[config.mk]
export PLATFORM = ihp-sg13g2
export DESIGN_NAME = ltssm_substate_sequencer_flat
export DESIGN_NICKNAME = d
export VERILOG_FILES = /design/src/rtl/ltssm_substate_sequencer_if.sv /design/src/rtl/ltssm_substate_sequencer.sv /design/src/flat_wrapper.sv
export SDC_FILE = /design/constraint.sdc
export NUM_CORES = 1
export LEC_CHECK = 0
export BUFFER_PORTS_ARGS = -buffer_cell sg13g2_buf_4
export CORE_UTILIZATION = 40
export CTS_BUF_LIST = sg13g2_buf_4
export CTS_CLUSTER_SIZE = 7
export DETAILED_ROUTE_END_ITERATION = 10
export GPL_ROUTABILITY_DRIVEN = 1
export HOLD_SLACK_MARGIN = 0.03
export RECOVER_POWER = 25
export SYNTH_ARGS = -nofsm -noshare
export SYNTH_HDL_FRONTEND = slang
export SYNTH_SLANG_ARGS = --single-unit
export TNS_END_PERCENT = 30
[constraint.sdc]
create_clock -name clk -period 1.7 [get_ports clk]
set_clock_uncertainty 0.15 [all_clocks]
set_input_delay 0.34 -clock clk [delete_from_list [all_inputs] [get_ports clk]]
set_output_delay 0.34 -clock clk [all_outputs]
set_load 0.1 [all_outputs]
[src/rtl/ltssm_substate_sequencer_if.sv]
// Purpose : handshake bundle between the LTSSM sequencer and the master RX/TX sub-LTSSMs.
// Latency : none (wires only).
// Backpressure: none; finish pulses are single-cycle and the sequencer latches them.
// Signals : trainEnable, rxFinish/rxExitTo, txFinish/txExitTo, recoveryReq (toward sequencer);
//           substate, substateStrobe, linkUp, linkFailed, watchdogPulse, mismatchPulse,
//           failCount (from sequencer).
interface ltssm_substate_sequencer_if;
    logic       trainEnable;
    logic       rxFinish;
    logic [4:0] rxExitTo;
    logic       txFinish;
    logic [4:0] txExitTo;
    logic       recoveryReq;
    logic [4:0] substate;
    logic       substateStrobe;
    logic       linkUp;
    logic       linkFailed;
    logic       watchdogPulse;
    logic       mismatchPulse;
    logic [2:0] failCount;

    // Sequencer side.
    modport master (
        input  trainEnable, rxFinish, rxExitTo, txFinish, txExitTo, recoveryReq,
        output substate, substateStrobe, linkUp, linkFailed, watchdogPulse,
               mismatchPulse, failCount
    );

    // Sub-LTSSM / link-control side.
    modport slave (
        output trainEnable, rxFinish, rxExitTo, txFinish, txExitTo, recoveryReq,
        input  substate, substateStrobe, linkUp, linkFailed, watchdogPulse,
               mismatchPulse, failCount
    );
endinterface

[src/rtl/ltssm_substate_sequencer.sv]
// Purpose : top-level LTSSM sequencer; issues a substate request, waits for RX and TX
//           sub-LTSSM finish, reconciles their exit substates, bounds a stuck handshake
//           with a watchdog and tracks consecutive training failures.
// Latency : finish of the second side -> new substate 2 cycles -> next strobe 3 cycles.
// Backpressure: none; the sequencer simply waits in WAIT until both sides finish,
//           the watchdog fires (outside L0) or recovery is requested (in L0).
// Ports   : clk, reset (async active-low), lnk (master modport of the sequencer interface).
module ltssm_substate_sequencer #(
    parameter int WATCHDOG_CYCLES = 200000,
    parameter int MAX_RETRIES     = 4,
    parameter int CNT_W           = 18
) (
    input  logic                          clk,
    input  logic                          reset,
    ltssm_substate_sequencer_if.master    lnk
);

    typedef enum logic [2:0] {
        S_IDLE    = 3'd0,
        S_ISSUE   = 3'd1,
        S_WAIT    = 3'd2,
        S_ADVANCE = 3'd3,
        S_HALT    = 3'd4
    } state_t;

    localparam logic [4:0]       SUB_DETECT_QUIET = 5'd0;
    localparam logic [4:0]       SUB_L0           = 5'd10;
    localparam logic [4:0]       SUB_RCV_LOCK     = 5'd11;
    localparam logic [CNT_W-1:0] WD_LAST          = CNT_W'(WATCHDOG_CYCLES - 1);
    localparam logic [2:0]       FAIL_LIMIT       = 3'(MAX_RETRIES);

    state_t           state, state_n;
    logic [4:0]       substate_q, substate_n;
    logic             strobe_q, strobe_n;
    logic             link_up_q, link_up_n;
    logic             link_failed_q, link_failed_n;
    logic             wd_pulse_q, wd_pulse_n;
    logic             mm_pulse_q, mm_pulse_n;
    logic [2:0]       fail_q, fail_n;
    logic             rx_done, rx_done_n;
    logic             tx_done, tx_done_n;
    logic [4:0]       rx_exit, rx_exit_n;
    logic [4:0]       tx_exit, tx_exit_n;
    logic [CNT_W-1:0] wd_cnt, wd_cnt_n;
    logic             go_adv;
    logic [4:0]       next_sub;

    always_ff @(posedge clk or negedge reset) begin
        if (!reset) begin
            state         <= S_IDLE;
            substate_q    <= SUB_DETECT_QUIET;
            strobe_q      <= 1'b0;
            link_up_q     <= 1'b0;
            link_failed_q <= 1'b0;
            wd_pulse_q    <= 1'b0;
            mm_pulse_q    <= 1'b0;
            fail_q        <= 3'd0;
            rx_done       <= 1'b0;
            tx_done       <= 1'b0;
            rx_exit       <= 5'd0;
            tx_exit       <= 5'd0;
            wd_cnt        <= '0;
        end else begin
            state         <= state_n;
            substate_q    <= substate_n;
            strobe_q      <= strobe_n;
            link_up_q     <= link_up_n;
            link_failed_q <= link_failed_n;
            wd_pulse_q    <= wd_pulse_n;
            mm_pulse_q    <= mm_pulse_n;
            fail_q        <= fail_n;
            rx_done       <= rx_done_n;
            tx_done       <= tx_done_n;
            rx_exit       <= rx_exit_n;
            tx_exit       <= tx_exit_n;
            wd_cnt        <= wd_cnt_n;
        end
    end

    // All outputs are registered: the next-state logic computes the value each output
    // takes in the state being entered, so strobe/pulses are glitch-free and reset to 0.
    always_comb begin
        state_n       = state;
        substate_n    = substate_q;
        strobe_n      = 1'b0;
        link_up_n     = link_up_q;
        link_failed_n = link_failed_q;
        wd_pulse_n    = 1'b0;
        mm_pulse_n    = 1'b0;
        fail_n        = fail_q;
        rx_done_n     = rx_done;
        tx_done_n     = tx_done;
        rx_exit_n     = rx_exit;
        tx_exit_n     = tx_exit;
        wd_cnt_n      = wd_cnt;
        go_adv        = 1'b0;
        next_sub      = SUB_DETECT_QUIET;

        case (state)
            S_IDLE: begin
                if (lnk.trainEnable) begin
                    state_n  = S_ISSUE;
                    strobe_n = 1'b1;
                end
            end

            S_ISSUE: begin
                if (!lnk.trainEnable) begin
                    state_n    = S_IDLE;
                    substate_n = SUB_DETECT_QUIET;
                    link_up_n  = 1'b0;
                    rx_done_n  = 1'b0;
                    tx_done_n  = 1'b0;
                end else begin
                    state_n   = S_WAIT;
                    rx_done_n = 1'b0;
                    tx_done_n = 1'b0;
                    wd_cnt_n  = '0;
                end
            end

            S_WAIT: begin
                if (!lnk.trainEnable) begin
                    state_n    = S_IDLE;
                    substate_n = SUB_DETECT_QUIET;
                    link_up_n  = 1'b0;
                    rx_done_n  = 1'b0;
                    tx_done_n  = 1'b0;
                end else begin
                    // First finish per side wins; later pulses are dropped.
                    if (lnk.rxFinish && !rx_done) begin
                        rx_done_n = 1'b1;
                        rx_exit_n = lnk.rxExitTo;
                    end
                    if (lnk.txFinish && !tx_done) begin
                        tx_done_n = 1'b1;
                        tx_exit_n = lnk.txExitTo;
                    end

                    // Priority: recovery (L0 only) > resolve > watchdog (outside L0).
                    if (substate_q == SUB_L0 && lnk.recoveryReq) begin
                        go_adv   = 1'b1;
                        next_sub = SUB_RCV_LOCK;
                    end else if (rx_done && tx_done) begin
                        go_adv = 1'b1;
                        if (rx_exit == tx_exit) begin
                            next_sub = rx_exit;
                        end else begin
                            next_sub   = SUB_DETECT_QUIET;
                            mm_pulse_n = 1'b1;
                        end
                    end else if (substate_q != SUB_L0) begin
                        if (wd_cnt == WD_LAST) begin
                            go_adv     = 1'b1;
                            next_sub   = SUB_DETECT_QUIET;
                            wd_pulse_n = 1'b1;
                        end else begin
                            wd_cnt_n = wd_cnt + 1'b1;
                        end
                    end

                    if (go_adv) begin
                        state_n    = S_ADVANCE;
                        substate_n = next_sub;
                        link_up_n  = (next_sub == SUB_L0);
                        // Only a fall back to detectQuiet from elsewhere counts as a failure.
                        if (next_sub == SUB_DETECT_QUIET && substate_q != SUB_DETECT_QUIET) begin
                            fail_n = (fail_q == 3'd7) ? 3'd7 : fail_q + 3'd1;
                        end else if (next_sub == SUB_L0) begin
                            fail_n = 3'd0;
                        end
                    end
                end
            end

            S_ADVANCE: begin
                if (fail_q >= FAIL_LIMIT) begin
                    state_n       = S_HALT;
                    link_failed_n = 1'b1;
                    substate_n    = SUB_DETECT_QUIET;
                    link_up_n     = 1'b0;
                end else if (lnk.trainEnable) begin
                    state_n  = S_ISSUE;
                    strobe_n = 1'b1;
                end else begin
                    state_n = S_IDLE;
                end
            end

            S_HALT: begin
                // Sticky until software drops trainEnable.
                if (!lnk.trainEnable) begin
                    state_n       = S_IDLE;
                    fail_n        = 3'd0;
                    link_failed_n = 1'b0;
                end
            end

            default: begin
                state_n = S_IDLE;
            end
        endcase
    end

    assign lnk.substate       = substate_q;
    assign lnk.substateStrobe = strobe_q;
    assign lnk.linkUp         = link_up_q;
    assign lnk.linkFailed     = link_failed_q;
    assign lnk.watchdogPulse  = wd_pulse_q;
    assign lnk.mismatchPulse  = mm_pulse_q;
    assign lnk.failCount      = fail_q;

endmodule

[src/flat_wrapper.sv]
// flat-port wrapper written by rule: the top's interface ports become plain ports
module ltssm_substate_sequencer_flat 
#(
    parameter int WATCHDOG_CYCLES = 200000,
    parameter int MAX_RETRIES     = 4,
    parameter int CNT_W           = 18
)
  (clk, reset, lnk_trainEnable, lnk_rxFinish, lnk_rxExitTo, lnk_txFinish, lnk_txExitTo, lnk_recoveryReq, lnk_substate, lnk_substateStrobe, lnk_linkUp, lnk_linkFailed, lnk_watchdogPulse, lnk_mismatchPulse, lnk_failCount);
  ltssm_substate_sequencer_if lnk_i ();
  input  logic clk;
  input  logic reset;
  input wire logic [$bits(lnk_i.trainEnable)-1:0] lnk_trainEnable;
  input wire logic [$bits(lnk_i.rxFinish)-1:0] lnk_rxFinish;
  input wire logic [$bits(lnk_i.rxExitTo)-1:0] lnk_rxExitTo;
  input wire logic [$bits(lnk_i.txFinish)-1:0] lnk_txFinish;
  input wire logic [$bits(lnk_i.txExitTo)-1:0] lnk_txExitTo;
  input wire logic [$bits(lnk_i.recoveryReq)-1:0] lnk_recoveryReq;
  output wire logic [$bits(lnk_i.substate)-1:0] lnk_substate;
  output wire logic [$bits(lnk_i.substateStrobe)-1:0] lnk_substateStrobe;
  output wire logic [$bits(lnk_i.linkUp)-1:0] lnk_linkUp;
  output wire logic [$bits(lnk_i.linkFailed)-1:0] lnk_linkFailed;
  output wire logic [$bits(lnk_i.watchdogPulse)-1:0] lnk_watchdogPulse;
  output wire logic [$bits(lnk_i.mismatchPulse)-1:0] lnk_mismatchPulse;
  output wire logic [$bits(lnk_i.failCount)-1:0] lnk_failCount;
  assign lnk_i.trainEnable = lnk_trainEnable;
  assign lnk_i.rxFinish = lnk_rxFinish;
  assign lnk_i.rxExitTo = lnk_rxExitTo;
  assign lnk_i.txFinish = lnk_txFinish;
  assign lnk_i.txExitTo = lnk_txExitTo;
  assign lnk_i.recoveryReq = lnk_recoveryReq;
  assign lnk_substate = lnk_i.substate;
  assign lnk_substateStrobe = lnk_i.substateStrobe;
  assign lnk_linkUp = lnk_i.linkUp;
  assign lnk_linkFailed = lnk_i.linkFailed;
  assign lnk_watchdogPulse = lnk_i.watchdogPulse;
  assign lnk_mismatchPulse = lnk_i.mismatchPulse;
  assign lnk_failCount = lnk_i.failCount;
  ltssm_substate_sequencer #(.WATCHDOG_CYCLES(WATCHDOG_CYCLES), .MAX_RETRIES(MAX_RETRIES), .CNT_W(CNT_W)) u_core (.clk(clk), .reset(reset), .lnk(lnk_i));
endmodule
[ihp-sg13g2_excerpts/config.mk]
# Some lines of ihp-sg13g2/config.mk
# A value set with ?= is a default, which the design's own settings replace.
export DONT_USE_CELLS += \
sg13g2_lgcp_1 \
sg13g2_sighold \
sg13g2_slgcp_1 \
sg13g2_dfrbp_2
export CORE_MARGIN ?= 17.5
export PLACE_DENSITY ?= 0.65
export MIN_ROUTING_LAYER    ?= Metal2
export MAX_ROUTING_LAYER    ?= Metal5
[ihp-sg13g2_excerpts/tech.lef]
# Some lines of ihp-sg13g2/lef/sg13g2_tech.lef
LAYER Metal1
  TYPE ROUTING ;
  DIRECTION HORIZONTAL ;
  PITCH 0.42 ;
  WIDTH 0.16 ;
END Metal1
LAYER Metal2
  TYPE ROUTING ;
  DIRECTION VERTICAL ;
  PITCH 0.48 ;
  WIDTH 0.20 ;
END Metal2
LAYER Metal3
  TYPE ROUTING ;
  DIRECTION HORIZONTAL ;
  PITCH 0.42 ;
  WIDTH 0.20 ;
END Metal3
LAYER Metal4
  TYPE ROUTING ;
  DIRECTION VERTICAL ;
  PITCH 0.48 ;
  WIDTH 0.20 ;
END Metal4
LAYER Metal5
  TYPE ROUTING ;
  DIRECTION HORIZONTAL ;
  PITCH 0.42 ;
  WIDTH 0.20 ;
END Metal5
# Some lines of ihp-sg13g2/lef/sg13g2_stdcell.lef
SITE CoreSite
  CLASS CORE ;
  SIZE 0.48 BY 3.78 ;
END CoreSite
[ihp-sg13g2_excerpts/setRC.tcl]
# Some lines of ihp-sg13g2/setRC.tcl
# Resistance in kohm and capacitance in pF, per um of wire. Final timing uses extracted values instead.
set_layer_rc -layer Metal2 -resistance 2.53519E-03 -capacitance 1.69121E-04
set_layer_rc -layer Metal3 -resistance 1.54329E-03 -capacitance 1.82832E-04
set_layer_rc -layer Metal4 -resistance 6.31424E-04 -capacitance 1.66454E-04
set_layer_rc -layer Metal5 -resistance 6.84051E-04 -capacitance 8.57431E-05
set_wire_rc -signal -resistance 2.07259E-03 -capacitance 1.73072E-04
set_wire_rc -clock -resistance 2.48603E-03 -capacitance 1.44812E-04
[ihp-sg13g2_excerpts/cells.lib]
/* Excerpt of the cell library that the flow read, with its values unchanged. Cells: for some kinds
   of gate, the type with the most instances after synthesis of run 1. It also covers part of the
   worst setup path after synthesis of run 1. Delay tables are given for some arcs of that path, cut
   to the rows and columns near its slews and loads. Of an arc's conditions, only those that set its
   delay on the path are kept. Everything else is left out. */
/* ihp-sg13g2/lib/sg13g2_stdcell_typ_1p20V_25C.lib */
library (sg13g2_stdcell_typ_1p20V_25C) {
  delay_model : table_lookup;
  capacitive_load_unit (1,pf);
  leakage_power_unit : "1pW";
  time_unit : "1ns";
  voltage_unit : "1V";
  input_threshold_pct_fall : 50;
  input_threshold_pct_rise : 50;
  nom_temperature : 25;
  nom_voltage : 1.2;
  output_threshold_pct_fall : 50;
  output_threshold_pct_rise : 50;
  slew_lower_threshold_pct_fall : 20;
  slew_lower_threshold_pct_rise : 20;
  slew_upper_threshold_pct_fall : 80;
  slew_upper_threshold_pct_rise : 80;
  operating_conditions (sg13g2_stdcell_typ_1p20V_25C) {
    process : 1;
    temperature : 25;
    voltage : 1.2;
  }
  lu_table_template (TIMING_DELAY_7x7ds1) {
    variable_1 : input_net_transition;
    variable_2 : total_output_net_capacitance;
  }
  cell (sg13g2_dfrbpq_1) {
    area : 48.9888;
    cell_leakage_power : 510.516;
    pin (Q) {
      direction : "output";
      function : "IQ";
      timing () {
        related_pin : "CLK";
        timing_sense : non_unate;
        timing_type : rising_edge;
        cell_rise (TIMING_DELAY_7x7ds1) {
          index_1 ("0.0186, 0.0966, 0.174");
          index_2 ("0.108, 0.18");
          values ( \
            "0.456284, 0.655461", \
            "0.494267, 0.693571", \
            "0.519756, 0.718981" \
          );
        }
      }
    }
    pin (CLK) {
      direction : "input";
      capacitance : 0.00276968;
      rise_capacitance : 0.00296935;
      fall_capacitance : 0.00253673;
    }
    pin (D) {
      direction : "input";
      capacitance : 0.00141962;
      rise_capacitance : 0.00140953;
      fall_capacitance : 0.00142972;
    }
    pin (RESET_B) {
      direction : "input";
      capacitance : 0.00508666;
      rise_capacitance : 0.00509659;
      fall_capacitance : 0.00507838;
    }
    ff (IQ,IQN) {
      clear : "RESET_B'";
      clocked_on : "CLK";
      next_state : "D";
    }
  }
  cell (sg13g2_mux2_1) {
    area : 18.144;
    pin (X) {
      direction : "output";
      function : "(!S*A0)+(S*A1)";
      timing () {
        related_pin : "S";
        timing_sense : negative_unate;
        timing_type : combinational;
        when : "(A0 * !A1)";
        cell_fall (TIMING_DELAY_7x7ds1) {
          index_1 ("0.0186, 0.0966");
          index_2 ("0.001, 0.0234");
          values ( \
            "0.138607, 0.204684", \
            "0.171992, 0.237997" \
          );
        }
      }
    }
    pin (A0) {
      direction : "input";
      capacitance : 0.00278055;
      rise_capacitance : 0.00282301;
      fall_capacitance : 0.00273808;
    }
    pin (A1) {
      direction : "input";
      capacitance : 0.00288461;
      rise_capacitance : 0.0029269;
      fall_capacitance : 0.00284232;
    }
    pin (S) {
      direction : "input";
      capacitance : 0.00505031;
      rise_capacitance : 0.00509659;
      fall_capacitance : 0.00500403;
    }
  }
  cell (sg13g2_nand2_1) {
    area : 7.2576;
    cell_leakage_power : 81.2456;
    pin (Y) {
      direction : "output";
      function : "!(A*B)";
    }
    pin (A) {
      direction : "input";
      capacitance : 0.00288593;
      rise_capacitance : 0.00292764;
      fall_capacitance : 0.00284422;
    }
    pin (B) {
      direction : "input";
      capacitance : 0.00297812;
      rise_capacitance : 0.00309603;
      fall_capacitance : 0.0028602;
    }
  }
  cell (sg13g2_nand3_1) {
    area : 9.072;
    pin (Y) {
      direction : "output";
      function : "!(A*B*C)";
      timing () {
        related_pin : "B";
        timing_sense : negative_unate;
        timing_type : combinational;
        cell_fall (TIMING_DELAY_7x7ds1) {
          index_1 ("0.3294, 0.6408, 1.263");
          index_2 ("0.001, 0.0234");
          values ( \
            "0.119542, 0.308527", \
            "0.151558, 0.395689", \
            "0.19783, 0.52577" \
          );
        }
      }
    }
    pin (A) {
      direction : "input";
      capacitance : 0.00287977;
      rise_capacitance : 0.00291574;
      fall_capacitance : 0.0028438;
    }
    pin (B) {
      direction : "input";
      capacitance : 0.00300949;
      rise_capacitance : 0.00311491;
      fall_capacitance : 0.00290407;
    }
    pin (C) {
      direction : "input";
      capacitance : 0.00297917;
      rise_capacitance : 0.00310025;
      fall_capacitance : 0.00285809;
    }
  }
  cell (sg13g2_nor2_1) {
    area : 7.2576;
    cell_leakage_power : 82.9235;
    pin (Y) {
      direction : "output";
      function : "!(A+B)";
      timing () {
        related_pin : "B";
        timing_sense : negative_unate;
        timing_type : combinational;
        cell_rise (TIMING_DELAY_7x7ds1) {
          index_1 ("0.0966, 0.174");
          index_2 ("0.001, 0.0234");
          values ( \
            "0.0583183, 0.203188", \
            "0.0706742, 0.236449" \
          );
        }
      }
    }
    pin (A) {
      direction : "input";
      capacitance : 0.00304068;
      rise_capacitance : 0.00301218;
      fall_capacitance : 0.00306918;
    }
    pin (B) {
      direction : "input";
      capacitance : 0.00291906;
      rise_capacitance : 0.00299277;
      fall_capacitance : 0.00284534;
    }
  }
  cell (sg13g2_o21ai_1) {
    area : 9.072;
    cell_leakage_power : 126.64;
    pin (Y) {
      direction : "output";
      function : "!((A1+A2)*B1)";
      timing () {
        related_pin : "A1";
        timing_sense : negative_unate;
        timing_type : combinational;
        cell_rise (TIMING_DELAY_7x7ds1) {
          index_1 ("0.0186, 0.0966, 0.174");
          index_2 ("0.001, 0.0234");
          values ( \
            "0.0668415, 0.223627", \
            "0.0953483, 0.256032", \
            "0.113884, 0.283765" \
          );
        }
        cell_fall (TIMING_DELAY_7x7ds1) {
          index_1 ("0.0186, 0.0966");
          index_2 ("0.001, 0.0234");
          values ( \
            "0.0463427, 0.141384", \
            "0.0732122, 0.176555" \
          );
        }
      }
    }
    pin (A1) {
      direction : "input";
      capacitance : 0.00337155;
      rise_capacitance : 0.00346418;
      fall_capacitance : 0.00327892;
    }
    pin (A2) {
      direction : "input";
      capacitance : 0.0033406;
      rise_capacitance : 0.00352754;
      fall_capacitance : 0.00315366;
    }
    pin (B1) {
      direction : "input";
      capacitance : 0.00320963;
      rise_capacitance : 0.00329962;
      fall_capacitance : 0.00311964;
    }
  }
  cell (sg13g2_or4_1) {
    area : 14.5152;
    pin (X) {
      direction : "output";
      function : "(A+B+C+D)";
      timing () {
        related_pin : "C";
        timing_sense : positive_unate;
        timing_type : combinational;
        cell_rise (TIMING_DELAY_7x7ds1) {
          index_1 ("0.0966, 0.174");
          index_2 ("0.001, 0.0234");
          values ( \
            "0.102769, 0.170499", \
            "0.128953, 0.197958" \
          );
        }
      }
    }
    pin (A) {
      direction : "input";
      capacitance : 0.00258785;
      rise_capacitance : 0.00260102;
      fall_capacitance : 0.00257468;
    }
    pin (B) {
      direction : "input";
      capacitance : 0.00249715;
      rise_capacitance : 0.00253225;
      fall_capacitance : 0.00246206;
    }
    pin (C) {
      direction : "input";
      capacitance : 0.00246439;
      rise_capacitance : 0.00251537;
      fall_capacitance : 0.00241342;
    }
    pin (D) {
      direction : "input";
      capacitance : 0.00238229;
      rise_capacitance : 0.00248657;
      fall_capacitance : 0.00227801;
    }
  }
}
* Cells and area after synthesis of run 1, for the excerpt's cell types *
instances and area
  cell type         count  total area (um^2)
  dfrbpq_1          46     2253.5
  nor2_1            28     203.2
  nand2_1           27     196.0
  o21ai_1           20     181.4
  mux2_1            11     199.6
  nand3_1           11     99.8
  or4_1             2      29.0
  other types (24)  115    1260.9
  all cells         260    4423.4

* Worst setup path after synthesis of run 1, arc by arc *
OpenSTA, ideal clock, no wires.

start of the path
  kind = flip-flop to flip-flop
  launch clock arrival = 0.0000 ns

arcs
  cell type  timing arc  edge in and out  slew at the input (ns)  fanout  load capacitance (pF)  cell delay (ns)  arrival at the output (ns)
  dfrbpq_1   CLK->Q      rise->rise       0.0000                  5       0.1110                 0.4555           0.4555
  nand3_1    B->Y        rise->fall       0.4542                  3       0.0081                 0.1996           0.6551
  nor2_1     B->Y        fall->rise       0.1572                  5       0.0148                 0.1675           0.8226
  or4_1      C->X        rise->rise       0.1554                  3       0.0105                 0.1519           0.9744
  o21ai_1    A1->Y       rise->fall       0.0566                  3       0.0086                 0.0929           1.0673
  o21ai_1    A1->Y       fall->rise       0.0722                  1       0.0051                 0.1156           1.1829
  mux2_1     S->X        rise->fall       0.0940                  1       0.0014                 0.1721           1.3550

end of the path
  arrival time = 1.3550 ns
  required time = 1.4235 ns
  path slack = 0.0684 ns

==> results of run 1 <==
cell families after synthesis:
group	share of synthesized area, %
and+or+nand+nor	25.8
xor gates and xnor gates	5.58
buffers and inverters	3.57
DFF	50.9
muxes	4.51
AOI/OAI and AO/OA	9.64
area by class of cell:
type | count | share of cell area, %
Multi-Input combinational cell | 195 | 39.8
Sequential cell | 46 | 44.6
Clock buffer | 9 | 2.58
Timing Repair Buffer | 49 | 11.4
Inverter | 13 | 1.40
Clock inverter | 2 | 0.215
power breakdown:
part           internal [mW]  switching (mW)  total, mW
Clock                  0.198           0.228      0.426
Sequential              1.67          0.0980       1.77
Combinational          0.174           0.206      0.380
cells in the final DEF, fill, tap and decap left out:
cell type,count
nor2_2,1
buf_8,1
nor4_2,2
o21ai_1,20
or4_1,2
nor2b_1,1
buf_2,1
mux2_1,11
nor3_1,6
buf_1,19
buf_4,37
nand2b_1,7
nand4_1,6
nand2_1,27
a22oi_1,2
nand3b_1,4
a221oi_1,3
or2_1,7
nor2_1,28
xnor2_1,6
nor4_1,3
and2_1,6
or3_1,5
nor3_2,3
nand3_1,11
inv_1,15
a21o_1,2
a21oi_1,17
xor2_1,11
dfrbpq_1,46
and3_1,4
routing by layer:
layer   vias to the layer above  global-route usage, %  share of wire [%]
Metal4                        0                      0                2.2
Metal2                      828                   14.9                 59
Metal3                       29                   8.05                 39
Metal1                     1047                      -                  -
Metal5                        -                      0                  0
registers in the layout, indices dropped and copies added (netlist names), 3 cells and up:
signal,count
u_core.lnk.failCount,3
u_core.lnk.substate,5
u_core.rx_exit,5
u_core.state,3
u_core.tx_exit,5
u_core.wd_cnt,18
worst register-to-register path, stage delays in order, from the launching register on:
cell and delay [ps]:
dfrbpq_1 250, xnor2_1 120, nand3_1 180, or4_1 280, o21ai_1 200, o21ai_1 120, mux2_1 140
final timing paths:
| check | start | endpoint | slack, ps | cells after the start |
|---|---|---|---|---|
| hold reg to reg | u_core.lnk.linkUp$_DFFE_PN0P_ | u_core.lnk.linkUp$_DFFE_PN0P_ | 170 | 1 |
| min in group asynchronous | reset | u_core.lnk.linkFailed$_DFFE_PN0P_ | 300 | 1 |
| setup / recovery | u_core.rx_exit[1]$_DFFE_PN0P_ | u_core.lnk.failCount[0]$_DFFE_PN0P_ | 160 | 6 |
| hold / removal | lnk_rxExitTo[4] | u_core.rx_exit[4]$_DFFE_PN0P_ | 120 | 3 |
| setup reg to reg | u_core.rx_exit[1]$_DFFE_PN0P_ | u_core.lnk.failCount[0]$_DFFE_PN0P_ | 160 | 6 |
| max in group asynchronous | reset | u_core.wd_cnt[2]$_DFFE_PN0P_ | 560 | 3 |
per-stage QoR:
| step | worst slack [ps] | instance area, sq um |
|---|---|---|
| final | 159 | 5050 |
| after global routing | 39.1 | 5050 |
| after CTS | 155 | 5080 |
| after detailed placement | 19.5 | 4940 |
| after global placement | 38.7 | 4940 |
| after floorplan | 68.4 | 4420 |
==> metrics.txt, run 1 <==
CP Launch Type flip-flop; Placed Cells 303; final std cells w/o fill 314; Crit. End Element flip-flop; total core area 10700 sq um; MaxCap Viol Count 0; row cnt 27; yosys warns 1; # Taps 0; synth cell count leaders dfrbpq_1 (46), nor2_1 (28), nand2_1 (27); RSZ-0062 raised after global routing false; Worst VDD drop 4.31 mV; Multi-input gate area 2010 sq um; status complete, no violations; CP Max Fanout 5; Die Ht 140 um; post-synthesis cell count 260; vias in the first global route 1952; final hold vios 0; first-pass GRT wire length 12200 um; clk buf depth 2; Slew Viols, Final 0; share of cells above drive strength 1 14.3%; area share of the leading cell type in the synthesized netlist 50.9%; Sequential Area 2250 sq um; register area share after synthesis 50.9%; iteration count of the initial detailed-routing pass 4; layout net count 330; via count 1904; grt ovf 0; antenna violations before repair 0; Leak 379 nW; Post-Syn Area 4420 sq um; routed wl Metal3 2920 um; worst hold slack 116 ps; Die ar. 19600 sq um; routed length per placed instance 23.8 um; Worst path max stage delay 280 ps; I/O pins 29; Routed Metal4 length 165 um; number of vias per cell 6.06; Power per Cell Area 509 nW/um^2; post-synthesis area per instance 17.0 sq um; min-delay worst type input port to flip-flop; count leader, synth dfrbpq_1; htree depth 3; #FFs+latches synth 46; buffers and inverters on the worst path 0; total routed wirelength 7460 um; critical path arrival 1510 ps; Initial Utilization 41.4%; Worst EP required 1670 ps; Most common cell on crit path o21ai_1; cts hold-fix bufs 0; Fillers 614; number of DRC markers in iteration 0 92; cell taking the most area after synthesis dfrbpq_1; ranking of synthesized cells by area dfrbpq_1 (51%), nor2_1 (4.6%), mux2_1 (4.5%); ys flop type dfrbpq_1; Post-CTS Setup Inserts 0; GPL Wtd Cong 0.472; final core utilization 47.3%; Final Critical Period 1540 ps; Remaining DRCs 0; Total Power 2.57 mW; Max Clk Rate 649 MHz; Least-Margin Pin Slew 304 ps; CP top delay family simple AND/OR/NAND/NOR gates; clock sinks 46; CP cell instances xnor2_1 > nand3_1 > or4_1 > o21ai_1 > o21ai_1 > mux2_1; Metal2 WL 4380 um; Antenna Violating Nets Remaining 0; Ant. Diodes 0; Syn Nets 276; CTS tree done; worst skew pair latency 230 ps; Post-Route Setup TNS 0 ps; Horiz. Die Dim 140 um; crit share post-route 90.7%; GRT Resource Usage Total 5.52%; largest net degree at the start of global routing 9; Max-slew headroom 87.9%; dpl hpwl 5870 um; Gates resized, CTS repair 0; endpoints failing setup 0; Root Buffer buf_4; CTS buffer count 9; CP max-delay cell or4_1; # port buffers 28; synth unique cells 31; Layout area overhead 14.3%; max-fanout violation count 0; clock-pin slew on the worst setup and hold paths 50 ps; WS Path Type flip-flop to flip-flop
(Power assumes the default switching activity.)
==> inputs of run 2 (changes only) <==
--- a/config.mk
+++ b/config.mk
@@ -5,6 +5,7 @@
 export SDC_FILE = /design/constraint.sdc
 export NUM_CORES = 1
 export LEC_CHECK = 0
+export ABC_AREA = 1
 export BUFFER_PORTS_ARGS = -buffer_cell sg13g2_buf_4
 export CORE_UTILIZATION = 40
 export CTS_BUF_LIST = sg13g2_buf_4
==> run 2 against run 1 <==
Net effect: critical endpoint is now u_core.lnk.failCount[2]$_DFFE_PN0P_; total power grew 9.0%; hold slack better by 11 ps; fmax shrank 1.2%.
==> metrics.txt, run 2 <==
Die Ht 138 um (-1.4%); Crit. End Element flip-flop; max-fanout violation count 0 (unchanged); Placed Cells 321 (+5.9%); Antenna Violating Nets Remaining 0 (unchanged); ranking of synthesized cells by area dfrbpq_1 (53%), nor2_1 (8.9%), nand2_1 (5.8%); PnR worst setup slack 141 ps (-18.0 ps); count leader, synth nor2_1; Worst path max stage delay 200 ps (-80 ps); CP Max Fanout 4 (-1); endpoints failing setup 0 (unchanged); Leak 341 nW (-10%); Max-slew headroom 90.5% (+2.6 points); number of DRC markers in iteration 0 108 (+17%); Worst EP required 1670 ps (about the same); via count 1934 (+1.6%); CTS buffer count 9 (unchanged); status complete, no violations; Die ar. 19100 sq um (-2.8%); CP top delay family simple AND/OR/NAND/NOR gates; yosys warns 1 (unchanged); Power per Cell Area 566 nW/um^2 (+11%); min-delay worst type input port to flip-flop; Worst VDD drop 3.60 mV (-16%); # Taps 0 (unchanged); Ant. Diodes 0 (unchanged); cell area after layout 4960 sq um (-1.9%); # port buffers 28 (unchanged); cts hold-fix bufs 0 (unchanged); dpl hpwl 5300 um (-9.6%); largest net degree at the start of global routing 9 (unchanged); synth cell count leaders nor2_1 (52), dfrbpq_1 (46), inv_1 (34), nand2_1 (34), nor3_1 (24); #FFs+latches synth 46 (unchanged); Final Critical Period 1560 ps (+18.0 ps); Initial Utilization 42.2% (+0.76 points); Syn Nets 299 (+8.3%); Least-Margin Pin Slew 239 ps (-65.5 ps); register area share after synthesis 52.9% (+2.0 points); GPL Wtd Cong 0.486 (+2.9%); CTS tree done; Top reg by flops u_core.wd_cnt; antenna violations before repair 0 (unchanged); MaxCap Viol Count 0 (unchanged); post-synthesis area per instance 15.0 sq um (-12%); buffers and inverters on the worst path 0 (unchanged); most frequent cells in the layout nor2_1 (52), dfrbpq_1 (42), inv_1 (41); htree depth 3 (unchanged); WS Path Type flip-flop to flip-flop; CP max-delay cell dfrbpq_1; clk buf depth 2 (unchanged); routed length per placed instance 20.0 um (-16%); post-synthesis cell count 283 (+8.8%); clock-pin slew on the worst setup and hold paths 50 ps (about the same); Most common cell on crit path nand2_1; worst skew pair latency 230 ps (about the same); iteration count of the initial detailed-routing pass 4 (unchanged); total core area 10100 sq um (-5.5%); ys flop type dfrbpq_1; final hold vios 0 (unchanged); layout net count 355 (+7.6%); dpl ws 81.6 ps (+62.1 ps); Remaining DRCs 0 (unchanged); first-pass GRT wire length 11700 um (-4.3%); critical path arrival 1530 ps (+20 ps); row cnt 26 (-3.7%); area share of the leading cell type in the synthesized netlist 52.9% (+2.0 points); CP cell instances xnor2_1 > nor2b_1 > nand3_1 > nor3_1 > nand3_1 > nand2_1 > nand2_1 > nand2_1 > nand2_1 > nand2_1; Layout area overhead 16.4%; most common library cell in the layout ignoring fill and taps nor2_1; max reg flops 18 (unchanged); clock sinks 46 (unchanged); grt ovf 0 (unchanged); Fillers 612 (-0.33%); worst hold slack 127 ps (+10.7 ps); Root Buffer buf_4; I/O pins 29 (unchanged); Horiz. Die Dim 138 um (-1.4%); GRT Resource Usage Total 5.27% (-0.25 points); total routed wirelength 6900 um (-7.6%); vias in the first global route 2040 (+4.5%); Post-Syn Area 4260 sq um (-3.7%); number of vias per cell 5.62 (-7.3%); Slew Viols, Final 0 (unchanged); CP Launch Type flip-flop; reg2reg setup slack 140 ps (-20 ps); Placed Area 4740 sq um (-3.9%); Max Clk Rate 641 MHz (-1.2%); synth unique cells 27 (-13%); crit share post-route 91.7% (+1.1 points); final std cells w/o fill 344 (+9.6%); share of cells above drive strength 1 16.0% (+1.7 points); cell taking the most area after synthesis dfrbpq_1
-- run 2: cell types whose count changed after synthesis, sizes merged, moves of 9 or more --
cell   before  now
nor2       29   55
inv        13   36
nor3        9   26
nand2      27   39
nand3      11   22
o21ai      20    9
xor2       11    2
-- run 2: report_power, final --
part | total, mW | internal [mW] | switching, mW
registers | 1.81 | 1.73 | 0.0815
clock network | 0.456 | 0.207 | 0.248
logic | 0.541 | 0.219 | 0.322
total | 2.80 | 2.15 | 0.652
-- run 2: timing repair --
action | in CTS | in global routing
setup endpoints to repair | 0 | 10
setup buffers | 0 | 7
resized for setup | 0 | 2
-- run 2: path summary, 6_finish.rpt --
| kind | to | depth (start not counted) | startpoint |
|---|---|---|---|
| max in group asynchronous | u_core.wd_cnt[6]$_DFFE_PN0P_ | 3 | reset |
| setup / recovery | u_core.lnk.failCount[2]$_DFFE_PN0P_ | 10 | u_core.rx_exit[1]$_DFFE_PN0P_ |
| setup reg to reg | u_core.lnk.failCount[2]$_DFFE_PN0P_ | 10 | u_core.rx_exit[1]$_DFFE_PN0P_ |
| min in group asynchronous | u_core.tx_exit[4]$_DFFE_PN0P_ | 1 | reset |
| hold / removal | u_core.tx_done$_DFFE_PN0P_ | 3 | lnk_txFinish |
| hold reg to reg | u_core.lnk.linkUp$_DFFE_PN0P_ | 2 | u_core.lnk.linkUp$_DFFE_PN0P_ |
-- run 2: kinds of logic (layout without fill, tap and decap cells) --
family,count (synthesis),in the layout,synth area share [%]
buffers and inverters,39,100,5.28
and+or+nand+nor,161,161,31.7
xor gates and xnor gates,5,5,1.70
AOI/OAI and AO/OA,27,27,6.31
DFF,46,46,52.9
muxes,5,5,2.13
-- run 2: through the flow --
| step | power (mW) | setup TNS (ps) | utilization [%] |
|---|---|---|---|
| 2_1_floorplan | 2.21 | 0 | - |
| 3_3_place_gp | 2.36 | 0 | 47.0 |
| 3_5_place_dp | 2.37 | 0 | 47.0 |
| 4_1_cts | 2.82 | 0 | 48.7 |
| 5_1_grt | 2.94 | -11.2 | 49.1 |
| 6_report | 2.80 | 0 | 49.1 |
-- run 2: cell type report --
| class | count | area, sq um | area share [%] |
|---|---|---|---|
| Clock buffer | 9 | 131 | 2.63 |
| Clock inverter | 7 | 38.1 | 0.768 |
| Inverter | 36 | 203 | 4.10 |
| Multi-Input combinational cell | 198 | 1780 | 35.9 |
| Sequential cell | 46 | 2260 | 45.6 |
| Timing Repair Buffer | 48 | 546 | 11.0 |
-- run 2: tightest hold or removal path, delay by kind of cell --
family / cells / cell delay [ps]
AOI/OAI and AO/OA: 1 / 50
buffers and inverters: 1 / 60
and+or+nand+nor: 1 / 30
-- run 2: routing by layer --
layer   up-vias  global-route usage, %  wire (um)
Metal4        0                      0        114
Metal3       28                   8.59       3080
Metal1     1069                      -          -
Metal5        -                      0          0
Metal2      837                   13.0       3710
==> inputs of run 3 (changes only) <==
--- a/config.mk
+++ b/config.mk
@@ -7,8 +7,8 @@
 export LEC_CHECK = 0
 export ABC_AREA = 1
 export BUFFER_PORTS_ARGS = -buffer_cell sg13g2_buf_4
+export CORE_ASPECT_RATIO = 1.1
 export CORE_UTILIZATION = 40
-export CTS_BUF_LIST = sg13g2_buf_4
 export CTS_CLUSTER_SIZE = 7
 export DETAILED_ROUTE_END_ITERATION = 10
 export GPL_ROUTABILITY_DRIVEN = 1
==> constraint.sdc (replaced) <==
create_clock -name clk -period 1.77 [get_ports clk]
set_clock_uncertainty 0.15 [all_clocks]
set_input_delay 0.354 -clock clk [delete_from_list [all_inputs] [get_ports clk]]
set_output_delay 0.354 -clock clk [all_outputs]
set_load 0.1 [all_outputs]
==> run 3 against run 2 <==
Net effect: via count decreased by 1.7%; register-to-register slack about the same; final cell count decreased by 4.1%; largest power group unchanged.
==> metrics.txt, run 3 (synthesis gave the netlist of run 2 again) <==
clock sinks 46 (unchanged); number of DRC markers in iteration 0 125 (+16%); worst hold slack 146 ps (+18.8 ps); GRT Resource Usage Total 5.32% (+0.045 points); Initial Utilization 41.1% (-1.1 points); layout net count 346 (-2.5%); dpl hpwl 5380 um (+1.5%); max-fanout violation count 0 (unchanged); Least-Margin Pin Slew 280 ps (+41.4 ps); Remaining DRCs 0 (unchanged); Power per Cell Area 545 nW/um^2 (-3.7%); Max-slew headroom 88.8% (-1.7 points); Post-Route Setup TNS 0 ps (unchanged); antenna violations before repair 0 (unchanged); PnR worst setup slack 131 ps (-9.81 ps); final hold vios 0 (unchanged); via count 1901 (-1.7%); Crit. End Element flip-flop; first-pass GRT wire length 11200 um (-4.4%); WS Path Type flip-flop to flip-flop; total routed wirelength 6830 um (-0.99%); CTS tree done; min-delay worst type input port to flip-flop; GPL Wtd Cong 0.485 (-0.16%); Worst path max stage delay 250 ps (+50 ps); r2r startpoint u_core.state[1]$_DFFE_PN0P_; share of cells above drive strength 1 15.8% (-0.23 points); routed length per placed instance 20.7 um (+3.2%); crit share post-route 92.6% (+0.88 points); dpl ws 79.9 ps (-1.66 ps); grt ovf 0 (unchanged); Layout area overhead 14.1%; worst skew pair latency 230 ps (about the same); most frequent cells in the layout nor2_1 (52), dfrbpq_1 (46), inv_1 (36), buf_4 (36), nand2_1 (34); CP Max Fanout 8 (+4); # port buffers 28 (unchanged); cell area after layout 4860 sq um (-2.0%); Gates resized, CTS repair 0 (unchanged); Max Clk Rate 610 MHz (-4.9%); status complete, no violations; Most common cell on crit path nand2_2; Root Buffer buf_4; number of vias per cell 5.76 (+2.5%); htree depth 3 (unchanged); max reg flops 18 (unchanged); RSZ-0062 raised after global routing false; MaxCap Viol Count 0 (unchanged); Worst VDD drop 3.90 mV (+8.4%); Horiz. Die Dim 133 um (-3.5%); clk buf depth 2 (unchanged); CP cell instances nand2_2 > nor2_2 > nand2_2 > nor2_2 > nand2_2 > nand2_2 > nand3b_1 > nor3_2 > nand3_1 > nand2b_1 > nor2b_2; largest net degree at the start of global routing 9 (unchanged); clock-pin slew on the worst setup and hold paths 40 ps (about the same); Die Ht 143 um (+3.6%); CP max-delay cell dfrbpq_1; Placed Area 4720 sq um (-0.61%); Top reg by flops u_core.wd_cnt; HP Start lnk_txFinish; CTS buffer count 9 (unchanged); buffers and inverters on the worst path 0 (unchanged); Antenna Violating Nets Remaining 0 (unchanged); vias in the first global route 1922 (-5.8%); CP startpoint u_core.state[1]$_DFFE_PN0P_; iteration count of the initial detailed-routing pass 4 (unchanged); Leak 364 nW (+6.6%); Ant. Diodes 0 (unchanged); most common library cell in the layout ignoring fill and taps nor2_1; Worst EP required 1740 ps (+70 ps); CP Launch Type flip-flop; Die ar. 19100 sq um (about the same); total core area 10400 sq um (+2.7%); endpoints failing setup 0 (unchanged); Slew Viols, Final 0 (unchanged); Final Critical Period 1640 ps (+79.8 ps); critical path arrival 1600 ps (+70 ps); row cnt 28 (+7.7%); # Taps 0 (unchanged); I/O pins 29 (unchanged); Total Power 2.65 mW (-5.6%); CP top delay family simple AND/OR/NAND/NOR gates
-- run 3: cell count changes in the layout (fill, tap and decap cells not counted) --
| cell | previous run | this run |
|---|---|---|
| dfrbpq_1 | 42 | 46 |
| dfrbpq_2 | 4 | 0 |
| buf_2 | 1 | 2 |
| buf_1 | 20 | 10 |
| inv_1 | 41 | 36 |
-- run 3: power by group --
group | switching [mW] | internal, mW
registers | 0.0813 | 1.66
logic | 0.303 | 0.200
clock network | 0.216 | 0.190
total | 0.600 | 2.05
-- run 3: final timing paths --
path / cells past startpoint / slack, ps / endpoint
worst max register to register: 11 / 130 / u_core.wd_cnt[17]$_DFFE_PN0P_
worst min register to register: 2 / 150 / u_core.wd_cnt[11]$_DFFE_PN0P_
worst min-delay path: 3 / 150 / u_core.tx_done$_DFFE_PN0P_
min in group asynchronous: 1 / 310 / u_core.tx_exit[4]$_DFFE_PN0P_
worst max-delay path: 11 / 130 / u_core.wd_cnt[17]$_DFFE_PN0P_
max in group asynchronous: 3 / 630 / u_core.wd_cnt[7]$_DFFE_PN0P_
-- run 3: metrics by stage --
step           util, %  cells
2_1_floorplan        -    283
3_3_place_gp      45.5    317
3_5_place_dp      45.5    317
4_1_cts           46.9    328
5_1_grt           46.9    330
6_report          46.9    330
-- run 3: repair_timing --
action                     CTS  global route
setup buffers                0             2
hold buffers                 0             0
setup endpoints to repair    0             2
-- run 3: worst min-delay path, cell delays in order --
cell and delay [ps]:
buf_4 60, nand2_1 40, a21oi_1 50
-- run 3: layout make-up --
cell class                      instances  area, sq um
Fill cell                             631         5500
Clock buffer                            9          131
Clock inverter                          2         10.9
Sequential cell                        46         2250
Timing Repair Buffer                   39          483
Multi-Input combinational cell        198         1780
Inverter                               36          203
-- run 3: metal layers --
| layer | global-route usage [%] | vias to the layer above | wire [um] |
|---|---|---|---|
| Metal5 | 0 | - | 0 |
| Metal4 | 0 | 0 | 174 |
| Metal3 | 7.88 | 40 | 2840 |
| Metal2 | 14.2 | 815 | 3820 |
| Metal1 | - | 1046 | - |
